`config.mk`:
```
export PLATFORM = asap7
export DESIGN_NAME = wave_profile_gen
export DESIGN_NICKNAME = d
export VERILOG_FILES = /design/src/rtl/wave_profile_gen.sv
export SDC_FILE = /design/constraint.sdc
export NUM_CORES = 1
export LEC_CHECK = 0
export BUFFER_PORTS_ARGS = -buffer_cell BUFx3_ASAP7_75t_R
export CORE_ASPECT_RATIO = 0.75
export CORE_UTILIZATION = 30
export CORNER = WC
export CTS_BUF_LIST = BUFx8_ASAP7_75t_R
export DETAILED_ROUTE_END_ITERATION = 8
export GPL_ROUTABILITY_DRIVEN = 0
export PLACE_DENSITY_LB_ADDON = 0.25
export SETUP_SLACK_MARGIN = 40.0
export SYNTH_ARGS = -nofsm -noshare
export SYNTH_HDL_FRONTEND = slang
export SYNTH_SLANG_ARGS = --single-unit
```
`constraint.sdc`:
```
# times in ps, capacitances in fF
create_clock -name clock -period 1523 [get_ports clock]
set_input_delay 304.6 -clock clock [delete_from_list [all_inputs] [get_ports clock]]
set_output_delay 304.6 -clock clock [all_outputs]
set_load 5 [all_outputs]
```
`src/rtl/wave_profile_gen.sv`:
```
// wave_profile_gen: streams a 1024-sample parabolic-sine profile into the display profile RAM,
// regenerating it on a frequency change or a per-frame scroll tick.
module wave_profile_gen #(
    parameter int CENTER    = 384,
    parameter int AMP_SHIFT = 1,
    parameter int SCROLL    = 256,
    parameter int V_MAX     = 767
) (
    input  logic        clock,
    input  logic        reset,
    input  logic [10:0] frequency,
    input  logic        new_f,
    input  logic        frame_tick,
    output logic [10:0] wave_index,
    output logic [9:0]  wave_prof,
    output logic        wave_we,
    output logic        wave_ready
);
    typedef enum logic [1:0] {IDLE, RUN, FLUSH} state_t;
    localparam int SH = 9 + AMP_SHIFT;
    localparam logic signed [11:0] CEN12 = 12'(CENTER);
    localparam logic signed [11:0] VMAX12 = 12'(V_MAX);
    state_t state;
    logic [15:0] inc, inc_sh, start_phase, phase;
    logic [10:0] n, s1_idx;
    logic [9:0] s1_x, prof_c;
    logic pending, flush_cnt, s1_valid, s1_h;
    logic [19:0] prod;
    logic signed [11:0] y, row;
    always_comb begin
        prod = 20'(s1_x) * 20'(10'd1023 - s1_x);
        y = 12'(prod >> SH);
        row = s1_h ? CEN12 + y : CEN12 - y;
        prof_c = row < 12'sd0 ? 10'd0 : row > VMAX12 ? VMAX12[9:0] : row[9:0];
    end
    always_ff @(posedge clock or negedge reset) begin
        if (!reset) begin
            state <= IDLE;
            inc <= '0;
            inc_sh <= '0;
            start_phase <= '0;
            phase <= '0;
            n <= '0;
            pending <= 1'b1;
            flush_cnt <= 1'b0;
            s1_valid <= 1'b0;
            s1_h <= 1'b0;
            s1_x <= '0;
            s1_idx <= '0;
            wave_we <= 1'b0;
            wave_index <= '0;
            wave_prof <= 10'(CENTER);
            wave_ready <= 1'b0;
        end else begin
            if (new_f) inc <= {5'b0, frequency};
            if (frame_tick) start_phase <= start_phase + 16'(SCROLL);
            s1_valid <= 1'b0;
            case (state)
                IDLE: if (pending) begin
                    state <= RUN;
                    phase <= start_phase;
                    inc_sh <= inc;
                    n <= '0;
                    pending <= 1'b0;
                    wave_ready <= 1'b0;
                end
                RUN: begin
                    s1_valid <= 1'b1;
                    s1_x <= phase[14:5];
                    s1_h <= phase[15];
                    s1_idx <= n;
                    phase <= phase + inc_sh;
                    n <= n + 11'd1;
                    if (n == 11'd1023) begin
                        state <= FLUSH;
                        flush_cnt <= 1'b0;
                    end
                end
                FLUSH: begin
                    flush_cnt <= 1'b1;
                    if (flush_cnt) begin
                        state <= IDLE;
                        wave_ready <= !(pending || new_f || frame_tick);
                    end
                end
                default: state <= IDLE;
            endcase
            // a request in the same cycle as sweep start must survive the clear above
            if (new_f || frame_tick) pending <= 1'b1;
            wave_we <= s1_valid;
            if (s1_valid) begin
                wave_index <= s1_idx;
                wave_prof <= prof_c;
            end
        end
    end
endmodule

```
==> out/metrics.cfg, run 1 <==
[drt]
ant_nets=0
drtIter0Drc=269
vias=7680
vias_per_cell=6.88
wl_um=2200
drt_first_pass_iters=3
wl_per_cell_um=1.97
drc_errors=0

[global_route]
overflow=0
first_global_vias=6981
grt_use_total=0.0580
grt_pass1_wl_um=3610
grt_start_max_net_pins=59

[synthesis]
synth_cell_types=38
synthFlopType=DFFASRHQNx1
syn_area_sq_um=118
ys_seq_area_frac=0.343
synthArstFlopShare=1.00
ys_warn_count=1
syn_inst=877
syn_area_per_cell_sq_um=0.135
ys_ff_latch=107

[clock_network]
cts_buffers=9
cts_tree=done
cts.clk_slew.worst_paths_ps=29
holdBufCountCts=0
ctsResizeCount=0
numClockSinks=107
cts_max_level=3
clock_latency_ps=83
clock_path_buffers=2
cts_root_buf=BUFx8
postCtsSetupBuffers=0

[setup_path]
cp.arrival_ps=1417
cp_slowest_cell=FAx1
crit_chain=AND2x2 -> XNOR2x2 -> XNOR2x2 -> FAx1 -> INVx1 -> FAx1 -> INVx1 -> FAx1 -> INVx1 -> FAx1 -> XOR2x2 -> NAND2x1 -> OR3x1 -> AO21x1 -> AND2x2 -> XNOR2x2 -> OR5x1 -> OR4x2 -> OA211x2 -> AOI21x1
path_buf_inv=3
max_stage_delay_ps=208
r2r_cells=20
crit_required_ps=1569
r2r_start=s1_x[3]
path_max_fanout=12
worstSetupStartpointType=register
crit_path_end_kind=register
critPathTopFamily=adder cells
worst_r2r_endpoint=wave_prof[8]
cp_common_cell=FAx1
reg2reg_slack_ps=151
path_class=reg -> reg

[sta]
rsz0062_at_grt=no
setup_ws_ps=151
skew_ps=6.09
tightest_slew_ps=262
setup_violations=0
period_needed_ps=1372
slew_headroom=0.180
fin_crit_sh=0.901
max_freq_mhz=729
tns_ps=0
slew_viol_final=0
hold_viol_final=0

[cells_and_area]
n_fill_cell=1849
drive_gt1_frac=0.337
diodes=0
nets=1040
regArea_sq_um=40.6
multi_input_area_sq_um=67.4
area_delta_synth_final_pct=8.62

[placement]
hpwlAfterDp_um=1620
place_ws_ps=150
port_buffers=37

[die]
rows=63
start_util=0.304
num_io_pins=38
dieArea_sq_um=478
core_sq_um=389
die_h_um=19.2
die_w_um=24.9

[worst_hold_path]
worstHoldStart=wave_prof[8]
whs_endpoint=wave_prof[8]
holdPathStages=1
hold_path.class=reg -> reg

[flow_run]
drv_cap=0

[run_status]
status=finished, final reports clean

==> state kept, by name, summed over array words and instances, names as in the netlist <==
register / cells
n: 11
wave_prof: 10
inc_sh: 11
wave_ready: 1
inc: 11
s1_valid: 1
start_phase: 8
s1_h: 1
wave_we: 1
flush_cnt: 1
s1_x: 10
pending: 1
wave_index: 11
phase: 16
s1_idx: 11
state: 2
==> cell type report <==
class                           instances  area share
Tie cell                              107      0.0365
Clock buffer                            9      0.0123
Tap cell                              126      0.0286
Sequential cell                       107       0.316
Timing Repair Buffer                   57      0.0372
Inverter                              115      0.0400
Multi-Input combinational cell        589       0.526
Clock inverter                          7     0.00352
==> synth_stat cells, drive strengths merged (27+ instances only) <==
master / count / area, sq um
NOR2: 34 / 2.97
OA21: 44 / 4.49
NAND2: 41 / 3.59
AND2: 59 / 5.16
XNOR2: 42 / 6.74
OA211: 32 / 3.73
FA: 39 / 7.96
AND3: 44 / 3.85
DFFASRHQN: 107 / 40.6
BUF: 65 / 4.93
INV: 115 / 5.13
AO21: 49 / 4.29
OR2: 27 / 2.36
OR3: 30 / 2.62
==> kinds of logic after synthesis <==
family                   count (synthesis)  share of synthesized area
AND/OR/NAND/NOR                        253                      0.191
XOR/XNOR                                68                     0.0923
adder cells (fa/ha/maj)                 65                     0.0963
other                                    1                   0.000370
buffers and inverters                  180                     0.0852
AO/OA/AOI/OAI                          203                      0.191
flip-flops                             107                      0.343
==> layer usage <==
metal	GRT usage	part of all wire	wire length, um
M2	0.156	0.48	1050
M3	0.102	0.44	965
M4	0.0174	0.070	155
M5	0.00959	0.012	26
M6	0	0	0
M7	0	0	0
==> stage by stage <==
step | hold WS [ps] | cell area, sq um | std cells | utilization
3_3_place_gp | 85.2 | 126 | 1101 | 0.325
5_1_grt | 88.2 | 128 | 1117 | 0.330
2_1_floorplan | 80.7 | 123 | 983 | -
4_1_cts | 86.9 | 128 | 1117 | 0.330
3_5_place_dp | 85.4 | 126 | 1101 | 0.325
6_report | 85.2 | 128 | 1117 | 0.330
==> how the worst max path moves through the flow <==
stage	end	startpoint	cells past startpoint
after floorplan	wave_prof[8]	s1_x[6]	23
after global placement	wave_prof[8]	s1_x[3]	20
after detailed placement	wave_prof[8]	s1_x[3]	20
after CTS	wave_prof[8]	s1_x[3]	20
after global routing	wave_prof[8]	s1_x[9]	20
final	wave_prof[8]	s1_x[3]	20
==> layout by cell type, fill, tap and decap left out, types with 9 or more instances in the layout <==
cell         count
OA211x2         32
TIEHIx1        107
BUFx8            9
OA21x2          44
BUFx2           19
BUFx3           36
XOR2x2          26
OAI21x1         14
INVx1          115
NOR2x1          34
AO32x1          12
AND2x2          59
AO21x1          49
DFFASRHQNx1    107
FAx1            39
AND3x1          44
MAJx2           26
OR3x1           30
XNOR2x2         42
AOI21x1         26
NAND2x1         41
OR2x2           27
Power of run 1 is not shown: default switching activity piles up to over one toggle a cycle in this logic, so the estimate is an artifact.
==> run 2: changes to the inputs <==
--- a/config.mk
+++ b/config.mk
@@ -7,5 +7,6 @@
 export LEC_CHECK = 0
+export ABC_AREA = 1
 export BUFFER_PORTS_ARGS = -buffer_cell BUFx3_ASAP7_75t_R
 export CORE_ASPECT_RATIO = 0.75
-export CORE_UTILIZATION = 30
+export CORE_UTILIZATION = 64
 export CORNER = WC
==> constraint.sdc (replaced) <==
# times in ps, capacitances in fF
create_clock -name clock -period 1523 [get_ports clock]
set_input_delay 76.15 -clock clock [delete_from_list [all_inputs] [get_ports clock]]
set_output_delay 76.15 -clock clock [all_outputs]
set_load 5 [all_outputs]
==> out/metrics.cfg, run 2 <==
[run_status]
status=finished, final reports clean

[global_route]
grt_start_max_net_pins=61
grt_pass1_wl_um=2980
first_global_vias=6590
grt_use_total=0.0911
overflow=0

[cells_and_area]
top_register=phase
drive_gt1_frac=0.200
final_common_cell=INVx1
finalInstanceArea_sq_um=127
diodes=0
area_delta_synth_final_pct=7.51
largest_register_ffs=16
final_cell_mix=INVx1 (160), NOR2x1 (132), DFFASRHQNx1 (107), TIEHIx1 (107), AO21x1 (91)
n_fill_cell=961
nets=1061

[sta]
tns_ps=0
slew_viol_final=0
period_needed_ps=1261
rsz0062_at_grt=no
tightest_slew_ps=257
skew_ps=6.48
fin_crit_sh=0.828
slew_headroom=0.198
max_freq_mhz=793
hold_viol_final=0
setup_violations=0

[clock_network]
clock_path_buffers=2
cts_buffers=9
cts.clk_slew.worst_paths_ps=33
clock_latency_ps=82
numClockSinks=107
cts_root_buf=BUFx8
holdBufCountCts=0
ctsResizeCount=0
postCtsSetupBuffers=0
cts_max_level=3
cts_tree=done

[synthesis]
synthFlopType=DFFASRHQNx1
ys_seq_area_frac=0.344
synth_common_cells=INVx1 (160), NOR2x1 (132), DFFASRHQNx1 (107), AO21x1 (91), XOR2x2 (61)
synth_compound_area_frac=0.170
syn_area_sq_um=118
yosysMostFrequentCell=INVx1
synthArstFlopShare=1.00
syn_inst=904
synth-adder-area-share=0.0687
ys_ff_latch=107
synth_cell_types=43
synth_comb_area_leader=simple AND/OR/NAND/NOR gates
synth_top_cell_by_area=DFFASRHQNx1
ys_warn_count=1
synth_xor_area_frac=0.105
yosys.area_share.simple=0.207
syn_area_per_cell_sq_um=0.130
synth_top_area_frac=0.344
synth_area_leaders=DFFASRHQNx1 (34%), NOR2x1 (9.8%), XOR2x2 (8.3%)

[setup_path]
worstSetupStartpointType=register
cp.arrival_ps=1311
path_max_fanout=11
crit_path_end_kind=register
crit_required_ps=1573
path_class=reg -> reg

[placement]
place_area_sq_um=124
port_buffers=37
hpwlAfterDp_um=1350

[drt]
drtIter0Drc=209
dr_wl_m3_um=830
wl_um=1730
vias_per_cell=6.52
wl_per_cell_um=1.58
dr_wl_m4_um=168
vias=7157
ant_nets=0
m2Wirelength_um=716
top_layer_used=M5
drc_errors=0
drt_first_pass_iters=4

[die]
start_util=0.650
core_sq_um=181
num_io_pins=38
die_w_um=17.7
die_h_um=13.8
dieArea_sq_um=243
rows=43

[worst_hold_path]
hold_path.class=in -> reg

[flow_run]
drv_cap=0

==> run 2: worst max-delay path, stage by stage, from the launching register on <==
cell	delay [ps]
DFFASRHQNx1	153
INVx1	118
NOR2x1	51
XOR2x2	57
AO32x1	54
FAx1	88
INVx1	28
FAx1	61
INVx1	29
FAx1	62
INVx1	27
FAx1	91
NOR2x1	52
NOR2x1	38
AND2x2	41
INVx1	17
OAI21x1	20
NAND2x1	29
AOI21x1	30
NAND2x2	35
NOR2x2	30
NAND3x2	28
OAI21x1	23
XOR2x1	45
AOI21x1	18
==> run 2: final cells by class <==
type,instances,area [sq um],area share
flip-flops and latches,107,40.6,0.320
multi-input cells,575,64.9,0.512
repair buffers,42,3.65,0.0288
well taps,86,2.51,0.0198
tie cells,107,4.68,0.0369
clock inverters,7,1.40,0.0110
inverters,165,7.41,0.0585
clock buffers,9,1.57,0.0124
==> run 2: metrics by stage <==
stage          setup slack [ps]   util  hold slack (ps)  instances
6_report                    262  0.699             16.4       1098
5_1_grt                     189  0.699             12.0       1098
4_1_cts                     261  0.699             15.7       1098
3_5_place_dp                266  0.683             82.7       1082
3_3_place_gp                282  0.683             82.7       1082
2_1_floorplan               359      -             33.3       1010
==> run 2: logic make-up after synthesis <==
| kind of cell | count (synthesis) |
|---|---|
| xor gates and xnor gates | 77 |
| other | 1 |
| and+or+nand+nor | 266 |
| DFF | 107 |
| adders and majority gates | 40 |
| AOI/OAI and AO/OA | 192 |
| buffers and inverters | 221 |
==> run 2: path summary, 6_finish.rpt <==
path,slack [ps],from,to,cells past startpoint
hold / removal,16,frequency[4],inc[4],2
max in group asynchronous,1231,reset,pending,2
min in group asynchronous,32,reset,wave_index[7],1
setup / recovery,262,s1_x[6],wave_prof[7],24
hold reg to reg,81,wave_ready,wave_ready,1
setup reg to reg,262,s1_x[6],wave_prof[7],24
==> run 2: metal layers <==
layer | vias up | global-route usage
M6 | 0 | 0
M2 | 4021 | 0.239
M4 | 15 | 0.0261
M7 | - | 0
M1 | 2803 | -
M3 | 318 | 0.172
M5 | 0 | 0.0129
Power of run 2 is left out for the same reason.
